### src/rtl/mem_bus_arbiter_pkg.sv
// rtl/mem_bus_arbiter_pkg.sv - shared encodings and widths for the memory bus arbiter
package mem_bus_arbiter_pkg;

    localparam int BLOCK_W = 128;
    localparam int BADDR_W = 28;

    localparam logic PORT_I = 1'b0;
    localparam logic PORT_D = 1'b1;

    typedef enum logic [1:0] {
        ST_IDLE    = 2'd0,
        ST_GRANT_I = 2'd1,
        ST_GRANT_D = 2'd2,
        ST_RELEASE = 2'd3
    } arb_state_t;

endpackage

### src/rtl/mem_bus_arbiter_if.sv
// rtl/mem_bus_arbiter_if.sv - cache request ports and shared main-memory port of the arbiter
interface mem_bus_arbiter_if;
    import mem_bus_arbiter_pkg::*;

    logic               I_READ;
    logic [BADDR_W-1:0] I_ADDRESS;
    logic [BLOCK_W-1:0] I_READDATA;
    logic               I_BUSYWAIT;

    logic               D_READ;
    logic               D_WRITE;
    logic [BADDR_W-1:0] D_ADDRESS;
    logic [BLOCK_W-1:0] D_WRITEDATA;
    logic [BLOCK_W-1:0] D_READDATA;
    logic               D_BUSYWAIT;

    logic               MEM_READ;
    logic               MEM_WRITE;
    logic [BADDR_W-1:0] MEM_ADDRESS;
    logic [BLOCK_W-1:0] MEM_WRITEDATA;
    logic [BLOCK_W-1:0] MEM_READDATA;
    logic               MEM_BUSYWAIT;

    modport slave (
        input  I_READ, I_ADDRESS, D_READ, D_WRITE, D_ADDRESS, D_WRITEDATA,
               MEM_READDATA, MEM_BUSYWAIT,
        output I_READDATA, I_BUSYWAIT, D_READDATA, D_BUSYWAIT,
               MEM_READ, MEM_WRITE, MEM_ADDRESS, MEM_WRITEDATA
    );

    modport master (
        output I_READ, I_ADDRESS, D_READ, D_WRITE, D_ADDRESS, D_WRITEDATA,
               MEM_READDATA, MEM_BUSYWAIT,
        input  I_READDATA, I_BUSYWAIT, D_READDATA, D_BUSYWAIT,
               MEM_READ, MEM_WRITE, MEM_ADDRESS, MEM_WRITEDATA
    );

endinterface

### src/rtl/mem_bus_arbiter.sv
// rtl/mem_bus_arbiter.sv - round-robin arbiter sharing one main-memory port between I and D caches
module mem_bus_arbiter
    import mem_bus_arbiter_pkg::*;
(
    input  logic             CLK,
    input  logic             RESET,
    mem_bus_arbiter_if.slave bus
);

    arb_state_t         state, state_nxt;
    logic               last_grant;
    logic               first_cycle;
    logic               i_pend, d_pend, any_pend, winner, granted, done;
    logic               lat_read, lat_write;
    logic [BADDR_W-1:0] lat_addr;
    logic [BLOCK_W-1:0] lat_wdata;
    logic [BLOCK_W-1:0] i_rdata, d_rdata;

    assign i_pend   = bus.I_READ;
    assign d_pend   = bus.D_READ | bus.D_WRITE;
    assign any_pend = i_pend | d_pend;
    // On a tie the port that did not win last time goes next.
    assign winner   = (i_pend && d_pend) ? ~last_grant : d_pend;
    assign granted  = (state == ST_GRANT_I) || (state == ST_GRANT_D);
    // The entry cycle never completes: memory has not yet seen the request.
    assign done     = granted && !first_cycle && !bus.MEM_BUSYWAIT;

    always_ff @(posedge CLK) begin
        if (RESET) state <= ST_IDLE;
        else       state <= state_nxt;
    end

    always_comb begin
        state_nxt = state;
        case (state)
            ST_IDLE:    if (any_pend) state_nxt = (winner == PORT_D) ? ST_GRANT_D : ST_GRANT_I;
            ST_GRANT_I,
            ST_GRANT_D: if (done) state_nxt = ST_RELEASE;
            ST_RELEASE: state_nxt = ST_IDLE;
            default:    state_nxt = ST_IDLE;
        endcase
    end

    always_ff @(posedge CLK) begin
        if (RESET) begin
            last_grant  <= PORT_D;
            first_cycle <= 1'b0;
            lat_read    <= 1'b0;
            lat_write   <= 1'b0;
            lat_addr    <= '0;
            lat_wdata   <= '0;
            i_rdata     <= '0;
            d_rdata     <= '0;
        end else begin
            first_cycle <= 1'b0;
            if (state == ST_IDLE && any_pend) begin
                last_grant  <= winner;
                first_cycle <= 1'b1;
                if (winner == PORT_D) begin
                    // Simultaneous read+write from D is serviced as the write alone.
                    lat_read  <= bus.D_READ & ~bus.D_WRITE;
                    lat_write <= bus.D_WRITE;
                    lat_addr  <= bus.D_ADDRESS;
                    lat_wdata <= bus.D_WRITEDATA;
                end else begin
                    lat_read  <= 1'b1;
                    lat_write <= 1'b0;
                    lat_addr  <= bus.I_ADDRESS;
                    lat_wdata <= '0;
                end
            end
            // Data for a requester that withdrew mid-grant is dropped.
            if (done && lat_read) begin
                if (state == ST_GRANT_I && bus.I_READ)
                    i_rdata <= bus.MEM_READDATA;
                if (state == ST_GRANT_D && bus.D_READ && !bus.D_WRITE)
                    d_rdata <= bus.MEM_READDATA;
            end
        end
    end

    always_comb begin
        bus.MEM_READ      = 1'b0;
        bus.MEM_WRITE     = 1'b0;
        bus.MEM_ADDRESS   = '0;
        bus.MEM_WRITEDATA = '0;
        if (granted) begin
            bus.MEM_READ      = lat_read;
            bus.MEM_WRITE     = lat_write;
            bus.MEM_ADDRESS   = lat_addr;
            bus.MEM_WRITEDATA = lat_wdata;
        end
        bus.I_BUSYWAIT = i_pend && !(state == ST_RELEASE && last_grant == PORT_I);
        bus.D_BUSYWAIT = d_pend && !(state == ST_RELEASE && last_grant == PORT_D);
        bus.I_READDATA = i_rdata;
        bus.D_READDATA = d_rdata;
    end

endmodule
### src/flat_wrapper.sv
// flat-port wrapper written by rule: the top's interface ports become plain ports
module mem_bus_arbiter_flat import mem_bus_arbiter_pkg::*;
  (CLK, RESET, bus_I_READ, bus_I_ADDRESS, bus_D_READ, bus_D_WRITE, bus_D_ADDRESS, bus_D_WRITEDATA, bus_MEM_READDATA, bus_MEM_BUSYWAIT, bus_I_READDATA, bus_I_BUSYWAIT, bus_D_READDATA, bus_D_BUSYWAIT, bus_MEM_READ, bus_MEM_WRITE, bus_MEM_ADDRESS, bus_MEM_WRITEDATA);
  mem_bus_arbiter_if bus_i ();
  input  logic CLK;
  input  logic RESET;
  input wire logic [$bits(bus_i.I_READ)-1:0] bus_I_READ;
  input wire logic [$bits(bus_i.I_ADDRESS)-1:0] bus_I_ADDRESS;
  input wire logic [$bits(bus_i.D_READ)-1:0] bus_D_READ;
  input wire logic [$bits(bus_i.D_WRITE)-1:0] bus_D_WRITE;
  input wire logic [$bits(bus_i.D_ADDRESS)-1:0] bus_D_ADDRESS;
  input wire logic [$bits(bus_i.D_WRITEDATA)-1:0] bus_D_WRITEDATA;
  input wire logic [$bits(bus_i.MEM_READDATA)-1:0] bus_MEM_READDATA;
  input wire logic [$bits(bus_i.MEM_BUSYWAIT)-1:0] bus_MEM_BUSYWAIT;
  output wire logic [$bits(bus_i.I_READDATA)-1:0] bus_I_READDATA;
  output wire logic [$bits(bus_i.I_BUSYWAIT)-1:0] bus_I_BUSYWAIT;
  output wire logic [$bits(bus_i.D_READDATA)-1:0] bus_D_READDATA;
  output wire logic [$bits(bus_i.D_BUSYWAIT)-1:0] bus_D_BUSYWAIT;
  output wire logic [$bits(bus_i.MEM_READ)-1:0] bus_MEM_READ;
  output wire logic [$bits(bus_i.MEM_WRITE)-1:0] bus_MEM_WRITE;
  output wire logic [$bits(bus_i.MEM_ADDRESS)-1:0] bus_MEM_ADDRESS;
  output wire logic [$bits(bus_i.MEM_WRITEDATA)-1:0] bus_MEM_WRITEDATA;
  assign bus_i.I_READ = bus_I_READ;
  assign bus_i.I_ADDRESS = bus_I_ADDRESS;
  assign bus_i.D_READ = bus_D_READ;
  assign bus_i.D_WRITE = bus_D_WRITE;
  assign bus_i.D_ADDRESS = bus_D_ADDRESS;
  assign bus_i.D_WRITEDATA = bus_D_WRITEDATA;
  assign bus_i.MEM_READDATA = bus_MEM_READDATA;
  assign bus_i.MEM_BUSYWAIT = bus_MEM_BUSYWAIT;
  assign bus_I_READDATA = bus_i.I_READDATA;
  assign bus_I_BUSYWAIT = bus_i.I_BUSYWAIT;
  assign bus_D_READDATA = bus_i.D_READDATA;
  assign bus_D_BUSYWAIT = bus_i.D_BUSYWAIT;
  assign bus_MEM_READ = bus_i.MEM_READ;
  assign bus_MEM_WRITE = bus_i.MEM_WRITE;
  assign bus_MEM_ADDRESS = bus_i.MEM_ADDRESS;
  assign bus_MEM_WRITEDATA = bus_i.MEM_WRITEDATA;
  mem_bus_arbiter u_core (.CLK(CLK), .RESET(RESET), .bus(bus_i));
endmodule
### config.mk
export PLATFORM = ihp-sg13g2
export DESIGN_NAME = mem_bus_arbiter_flat
export DESIGN_NICKNAME = d
export VERILOG_FILES = /design/src/rtl/mem_bus_arbiter_pkg.sv /design/src/rtl/mem_bus_arbiter_if.sv /design/src/rtl/mem_bus_arbiter.sv /design/src/flat_wrapper.sv
export SDC_FILE = /design/constraint.sdc
export NUM_CORES = 1
export LEC_CHECK = 0
export ABC_AREA = 0
export BUFFER_PORTS_ARGS = -buffer_cell sg13g2_buf_4
export CAP_MARGIN = 5
export CORE_UTILIZATION = 53
export CTS_BUF_LIST = sg13g2_buf_8 sg13g2_buf_16
export DETAILED_ROUTE_END_ITERATION = 8
export MAX_ROUTING_LAYER = Metal4
export PLACE_DENSITY = 0.84
export RECOVER_POWER = 50
export SLEW_MARGIN = 20
export SYNTH_ARGS = -nofsm -noshare
export SYNTH_HDL_FRONTEND = slang
export SYNTH_SLANG_ARGS = --single-unit
### constraint.sdc
create_clock -name CLK -period 1.7 [get_ports CLK]
set_clock_uncertainty 0.05 [all_clocks]
set_input_delay 0.34 -clock CLK [delete_from_list [all_inputs] [get_ports CLK]]
set_output_delay 0.34 -clock CLK [all_outputs]
set_load 0.05 [all_outputs]
### Yosys cells after proc, flatten, opt, wreduce, memory -nomap -nowiden

Cells that the tools add are included.

* flip-flop bits (word level): 418
* input port bits: 318
* output and inout port bits: 416

* eq/ne operators: 5
* multiplexer cells: 14
* bitwise gates (word level): 5
* reductions and logical operators: 23

Operator list (number)
* $mux W128: 2
* $mux W28: 2
* $logic_and A1 B1 Y1: 12
* $mux W1: 6
* $mux W2: 3
* $pmux W2 S3: 1
* $reduce_and A2 Y1: 3
* $logic_not A1 Y1: 5
* $eq A2 B2 Y1 const B: 2
* $ne A2 B1 Y1 const B: 2
* $eq A2 B1 Y1 const B: 1
* $logic_not A2 Y1: 1
* $not A1 Y1: 2
* $or A1 B1 Y1: 2
* $reduce_or A2 Y1: 1
* $and A1 B1 Y1: 1
* $logic_or A1 B1 Y1: 1

### Logic depth before layout (Yosys ltp)

Gate-level depths: netlist (run 1).

* depth after elaboration: 6
* mapped depth: 8

### Least setup slack after synthesis (run 1)

No wires, ideal clock.

* kind: register -> output
* start: register u_core.state[0]
* end: output bus_MEM_WRITEDATA[100]
* arrival: 1001 ps
* slack: 309 ps
* cell stages (with the launch flop): 8
* path buffers: 4
* cells stage by stage: dfrbpq_1 > buf_16 > nor2b_2 > or2_2 > buf_2 > buf_8 > buf_4 > and2_1

* cells in the longest elaborated chain, start to end: 3
* elaborated cells on any way between the ends: 4
* those cells by class: 2 x eq/ne; 1 x mux; 1 x reduce/logical

Ends and longest elaborated chain
* from (decl): line mem_bus_arbiter.sv:10 `arb_state_t state, state_nxt;`
* from (signal assigned): line mem_bus_arbiter.sv:30 `else state <= state_nxt;`
* $eq A2 B1 Y1 / $eq A2 B2 Y1 (equally long branches): line mem_bus_arbiter.sv:24 `assign granted = (state == ST_GRANT_I) || (state == ST_GRANT_D);`
* $logic_or A1 B1 Y1 *: line mem_bus_arbiter.sv:24
* $mux W128 *: line mem_bus_arbiter.sv:87 `if (granted) begin`
* to (decl): line flat_wrapper.sv:22 `output wire logic [$bits(bus_i.MEM_WRITEDATA)-1:0] bus_MEM_WRITEDATA;`

Mark *: on every way between the ends. The rest lies on a longest branch, timed or not.

### Worst setup path in the final report (run 1)

* start: register u_core.state[1]
* end: output bus_MEM_WRITEDATA[16]

The elaborated chain is that of the path after synthesis.

==> flow_summary_export.csv, run 1 <==
group,metric,value,unit
outcome,status,"finished, violations left",
outcome,violations,"negative setup slack",
global_route,grt_pass1_vias,19100,
global_route,grt_max_degree,9,
timing,slew_viol_final,0,
yosys,synth_area,0.0369,mm^2
drt,metal2_length,57200,um
worst_setup_path,path_class,"register to output pin",
floorplanning,core,0.0687,mm^2
worst_setup_path,critPathRequiredTime,1.31,ns
drt,wire_per_inst,36.1,um
clocking,numCtsBuffers,62,
timing,hold_viol,0,
timing,drv_fanout,0,
cells_and_area,nNetsFinal,3612,
power,p_seq_share,50.3,%
timing,fmax,562,MHz
drt,ant_nets,0,
power,p_sw_share,23.4,%
timing,postLayoutSetupSlackWorst,-0.0796,ns
worst_setup_path,worstPathArrival,1.39,ns
yosys,synth_top_area_share,55.5,%
cells_and_area,syn_to_final_growth,42.9,%
yosys,synth_comb_area_leader,"simple AND/OR/NAND/NOR gates",
run,max_cap_viol_count,0,
worst_setup_path,worstReg2RegStart,"u_core.state[0]",
cells_and_area,finalInstanceArea,0.0527,mm^2
timing,setup_viol,106,
cells_and_area,nFillCells,2596,
cells_and_area,insertedDiodeCount,0,
yosys,synth.area.mux_share,0,%
clocking,cts_tree,"done",
timing,rsz0062_at_grt,"true",
global_route,grt_overflow,0,
worst_hold_path,whs_path_depth,3,
power,p_int,22.4,mW
clocking,root_buffer,"buf_8",
yosys,synth.most_common_cell,"dfrbpq_1",
yosys,synthTopCellsByCount,"418 x dfrbpq_1, 317 x nand2_1, 200 x a21oi_2, 200 x nand2_2, 161 x and2_1",
yosys,ys.flop_type,"dfrbpq_1",
timing,final.period_utilization,105,%
worst_setup_path,cp_max_fo,7,
drt,drc,0,
yosys,synth.avg_cell_area,18.9,um^2
yosys,synth.distinct_cells,28,
worst_hold_path,worstHoldStart,"bus_MEM_READDATA[82]",
power,power_frac_clock,28.2,%
yosys,syn-instance-count,1954,
clocking,cts_sinks,418,
global_route,antenna_found_initial,0,
power,vdd_drop_max,0.0122,V
power,cellPowerDensity,554,mW/mm^2
yosys,synth-xor-area-share,0,%
worst_setup_path,r2r_end,"u_core.lat_wdata[102]",
power,p_leak,1530,nW
power,combPwrFrac,21.5,%
floorplanning,die_w,299,um
worst_setup_path,worstSetupEndpointType,"output pin",
drt,route.metal3.wl,52200,um
place,gp_congestion,0.790,
yosys,ys_seq_area_share,55.5,%
worst_hold_path,hold_path.class,"input pin to register",
timing,worstMarginPinSlew,0.389,ns
yosys,synth_area_leaders,"dfrbpq_1 56%, a21oi_2 7.9%, nand2_1 6.2%",
cells_and_area,drive_gt1_share,32.9,%
drt,top_layer,"Metal4",
worst_hold_path,min_to,"u_core.bus.I_READDATA[82]",
power,finalPower,29.2,mW
yosys,ys_seq_elements,418,
yosys,synthDominantAreaCellType,"dfrbpq_1",
place,dp_hpwl,89300,um
place,placed_area,0.0499,mm^2
timing,slew_headroom,84.5,%
floorplanning,boundaryPins,734,
floorplanning,die_area,0.0893,mm^2
clocking,h-tree-depth,3,
global_route,grt_pass1_wl,156000,um
yosys,synth-simple-area-share,19.2,%
floorplanning,start_util,53.7,%
drt,via_per_inst,5.93,
drt,num_vias,19500,
cells_and_area,multi_input_area,0.0130,mm^2
drt,wirelength,119000,um
power,p_switching,6.83,mW
floorplanning,taps,0,
place,io_buffers,733,
yosys,synth_compound_area_share,16.0,%
worst_setup_path,reg2reg_slack,-0.02,ns
timing,post-route-min-period,1.78,ns
worst_setup_path,r2r.worst_path.cells,7,
worst_setup_path,critPathLaunchType,"register",
cells_and_area,seq_area,0.0205,mm^2
clocking,insertion_delay,0.34,ns
floorplanning,rows,69,
clocking,cts_max_path_buffers,3,
clocking,cts_hold_buf,0,
drt,first_iter_violations,1717,
drt,firstDrtPassIters,5,
floorplanning,die_y,299,um
yosys,yosysWarningCount,1,
clocking,clk_pin_slew_worst_paths,0.03,ns
drt,dr_wl_metal4,9700,um
global_route,grt_usage,21.2,%
-- kinds of logic (layout without fill, tap and decap cells) --
group | after synthesis | count (layout)
AO/OA/AOI/OAI | 504 | 504
buffers and inverters | 205 | 1130
flip-flops | 418 | 418
other | 1 | 418
AND/OR/NAND/NOR | 826 | 826
-- worst max-delay path by stage --
stage                           from                   endpoint  cells after the start
floorplan            u_core.state[0]     bus_MEM_WRITEDATA[100]                      7
global route         u_core.state[0]      u_core.lat_wdata[102]                      7
global placement    bus_MEM_BUSYWAIT  u_core.bus.D_READDATA[64]                      8
CTS                  u_core.state[1]         bus_MEM_ADDRESS[5]                      7
detailed placement   u_core.state[1]      bus_MEM_WRITEDATA[90]                      7
finish               u_core.state[1]      bus_MEM_WRITEDATA[16]                      8
-- state kept, by name (all words and copies together) (netlist names) --
name / count
u_core.state: 2
u_core.bus.D_READDATA: 128
u_core.lat_wdata: 128
u_core.lat_write: 1
u_core.first_cycle: 1
u_core.last_grant: 1
u_core.bus.I_READDATA: 128
u_core.lat_read: 1
u_core.lat_addr: 28
-- area by class of cell --
cell class | count | share of cell area [%]
timing repair buffer | 1032 | 25.0
sequential | 418 | 38.9
inverter | 32 | 0.330
multi-input combinational | 1330 | 24.7
clock buffer | 66 | 5.31
tie | 418 | 5.76
-- stage by stage --
stage | worst slack (ns) | instances | setup TNS (ns) | util [%] | hold slack [ns]
after floorplan | 0.309 | 2371 | 0 | - | 0.227
after global placement | 0.0347 | 3216 | 0 | 72.5 | 0.234
after detailed placement | -0.0539 | 3218 | -0.303 | 72.5 | 0.239
after CTS | -0.0619 | 3290 | -4.40 | 77.6 | 0.0791
after global routing | -0.162 | 3296 | -16.95 | 76.7 | 0.0677
final | -0.0796 | 3296 | -4.80 | 76.7 | 0.113
-- repair_timing --
item / CTS / global route
resized for setup: 92 / 147
pin swaps: 9 / 4
setup endpoints to repair: 158 / 145
setup buffers: 6 / 7
-- power groups by stage --
stage,Sequential (mW),Clock (mW),Combinational (mW)
2_1_floorplan,14.7,0,3.13
3_3_place_gp,14.7,0,4.47
3_5_place_dp,14.7,0,4.60
4_1_cts,14.6,8.11,5.12
5_1_grt,14.7,8.55,6.55
6_report,14.7,8.23,6.28
-- worst max-delay path: stages, from the launching register on --
cell and delay, ns:
dfrbpq_2 0.19, buf_2 0.08, nor2b_2 0.05, or2_2 0.19
buf_8 0.13, buf_2 0.09, buf_8 0.08, and2_1 0.12
buf_8 0.11
-- cell usage in the layout, fill, tap and decap left out, types with 2 or more instances in the layout --
master / count
and4_1: 2
inv_1: 32
nor2_1: 133
nand2_2: 198
nand4_1: 2
nand2_1: 319
nand3_1: 2
dfrbpq_2: 2
buf_2: 44
tiehi: 418
and2_2: 38
and2_1: 123
buf_8: 146
buf_4: 377
a22oi_1: 129
a21oi_1: 143
buf_16: 74
buf_1: 457
a21oi_2: 200
nor2b_2: 2
o21ai_1: 32
dfrbpq_1: 416
-- per-layer routing --
metal / up-vias / global-route usage (%)
Metal5: - / -
Metal4: 0 / 0.854
Metal3: 1145 / 25.0
Metal2: 9321 / 36.8
Metal1: 9064 / -
Power figures use the tool's default switching activity.
==> run 2: changes to the inputs <==
Settings changed: ABC_AREA 0 to default.
Clock period 1.7 ns to 2.1 ns, I/O delays scaled along.
==> run 2 against run 1 <==
  * The flow now finishes without violations
  * Clock power fell by 20%
  * Die area unchanged
  * Hold slack improved by 0.083 ns
  * Wire length down 12%
  * Critical endpoint is now bus_MEM_WRITEDATA[118]
  * Register-to-register slack improved by 0.43 ns
  * Non-clock buffer count is 5 lower
  * Critical path depth is 1 lower
  * Design area fell by 4.2%
  * Utilization is 3.2 points lower
  * Largest power group unchanged
  * Cell count shrank 0.15%
  * Total power fell by 24%
==> flow_summary_export.csv, run 2 (synthesis results as in run 1) <==
group,metric,value,unit
timing,setup_viol,0,
power,vdd_drop_max,0.0127,V
timing,slew_headroom,87.9,%
cells_and_area,final_core_utilization,73.5,%
cells_and_area,multi_input_area,0.0130,mm^2
place,gp_congestion,0.772,
floorplanning,die_y,299,um
worst_setup_path,worstPathArrival,1.51,ns
power,cellPowerDensity,438,mW/mm^2
power,p_leak,1540,nW
drt,via_per_inst,5.57,
drt,wire_per_inst,31.8,um
cells_and_area,insertedDiodeCount,0,
worst_setup_path,critPathRequiredTime,1.63,ns
global_route,grt_usage,20.4,%
floorplanning,die_area,0.0893,mm^2
cells_and_area,syn_to_final_growth,36.9,%
clocking,cts_max_path_buffers,3,
clocking,insertion_delay,0.33,ns
floorplanning,rows,69,
drt,firstDrtPassIters,5,
drt,ant_nets,0,
timing,fin_tns_setup,0,ns
global_route,grt_pass1_vias,18900,
place,dp.cells,3221,
outcome,status,"completed",
cells_and_area,seq_area,0.0205,mm^2
timing,postLayoutSetupSlackWorst,0.122,ns
clocking,cts_tree,"done",
run,max_cap_viol_count,0,
cells_and_area,final_common_cell,"buf_1",
clocking,cts_hold_buf,0,
worst_setup_path,critPathLaunchType,"register",
drt,num_vias,18300,
drt,wirelength,105000,um
cells_and_area,mostFrequentLayoutCells,"512 x buf_1, 479 x buf_4, 418 x tiehi, 416 x dfrbpq_1, 317 x nand2_1",
timing,slew_viol_final,0,
timing,worstMarginPinSlew,0.304,ns
drt,dr_wl_metal4,4550,um
worst_setup_path,path_class,"register to output pin",
global_route,grt_max_degree,9,
clocking,numCtsBuffers,62,
worst_setup_path,worstSetupEndpointType,"output pin",
worst_setup_path,cp_max_fo,8,
cells_and_area,drive_gt1_share,30.0,%
floorplanning,core,0.0687,mm^2
global_route,grt_pass1_wl,150000,um
global_route,grt_overflow,0,
cells_and_area,nFillCells,2954,
floorplanning,die_w,299,um
floorplanning,boundaryPins,734,
timing,final.period_utilization,94.2,%
timing,hold_viol,0,
clocking,cts_sinks,418,
place,dp_hpwl,88300,um
clocking,h-tree-depth,3,
drt,metal2_length,50700,um
worst_hold_path,hold_path.class,"input pin to register",
drt,top_layer,"Metal4",
clocking,clk_pin_slew_worst_paths,0.03,ns
power,finalPower,22.1,mW
drt,route.metal3.wl,49500,um
place,dp_slack,0.275,ns
floorplanning,start_util,53.7,%
place,io_buffers,733,
cells_and_area,nNetsFinal,3607,
global_route,antenna_found_initial,0,
drt,drc,0,
timing,post-route-min-period,1.98,ns
clocking,root_buffer,"buf_8",
drt,first_iter_violations,1155,
cells_and_area,finalNonFillerCells,3291,
timing,rsz0062_at_grt,"false",
floorplanning,taps,0,
worst_setup_path,reg2reg_slack,0.41,ns
timing,drv_fanout,0,
timing,fmax,506,MHz
## run 2: cell types whose count changed in the layout (fill, tap and decap cells not counted)
cell,previous run,this run
buf_8,146,13
and2_2,38,0
and2_1,123,161
buf_2,44,32
buf_1,457,512
buf_4,377,479
buf_16,74,57
nand2_1,319,317
nand2_2,198,200
## run 2: path summary, 6_finish.rpt
kind / from / to / cells past startpoint
worst min register to register: u_core.bus.D_READDATA[78] / u_core.bus.D_READDATA[78] / 2
worst max register to register: u_core.state[1] / u_core.bus.D_READDATA[71] / 8
worst min-delay path: bus_MEM_READDATA[84] / u_core.bus.I_READDATA[84] / 3
worst max-delay path: u_core.state[0] / bus_MEM_WRITEDATA[118] / 7
## run 2: final cells by class
cell class | instances | share of cell area [%]
repair buffers | 1027 | 21.9
clock buffers | 66 | 5.54
multi-input cells | 1330 | 25.7
flip-flops and latches | 418 | 40.5
inverters | 32 | 0.345
tie cells | 418 | 6.01
## run 2: power breakdown
| group | internal (mW) | switching [mW] |
|---|---|---|
| Combinational | 1.35 | 2.40 |
| Clock | 4.23 | 2.33 |
| Sequential | 11.6 | 0.243 |
| Total | 17.2 | 4.97 |
## run 2: timing repair
item	in CTS	in global routing
setup endpoints to repair	27	64
gates resized for setup	4	10
setup buffers	1	3
pin swaps	1	1
## run 2: stage by stage
stage	instance area, um^2	hold slack, ns
2_1_floorplan	39900	0.227
3_3_place_gp	49600	0.235
3_5_place_dp	49600	0.240
4_1_cts	52400	0.167
5_1_grt	50500	0.155
6_report	50500	0.195
## run 2: routing by layer
layer   global-route usage [%]  up-vias
Metal5                       -        -
Metal4                   0.701        0
Metal3                    24.6      582
Metal2                    34.7     8703
Metal1                       -     9058
## run 2: critical path, stage by stage (launching register included)
cell	delay [ns]
dfrbpq_2	0.23
nor2b_2	0.14
or2_2	0.16
buf_2	0.14
buf_2	0.13
buf_2	0.12
and2_1	0.12
buf_4	0.14
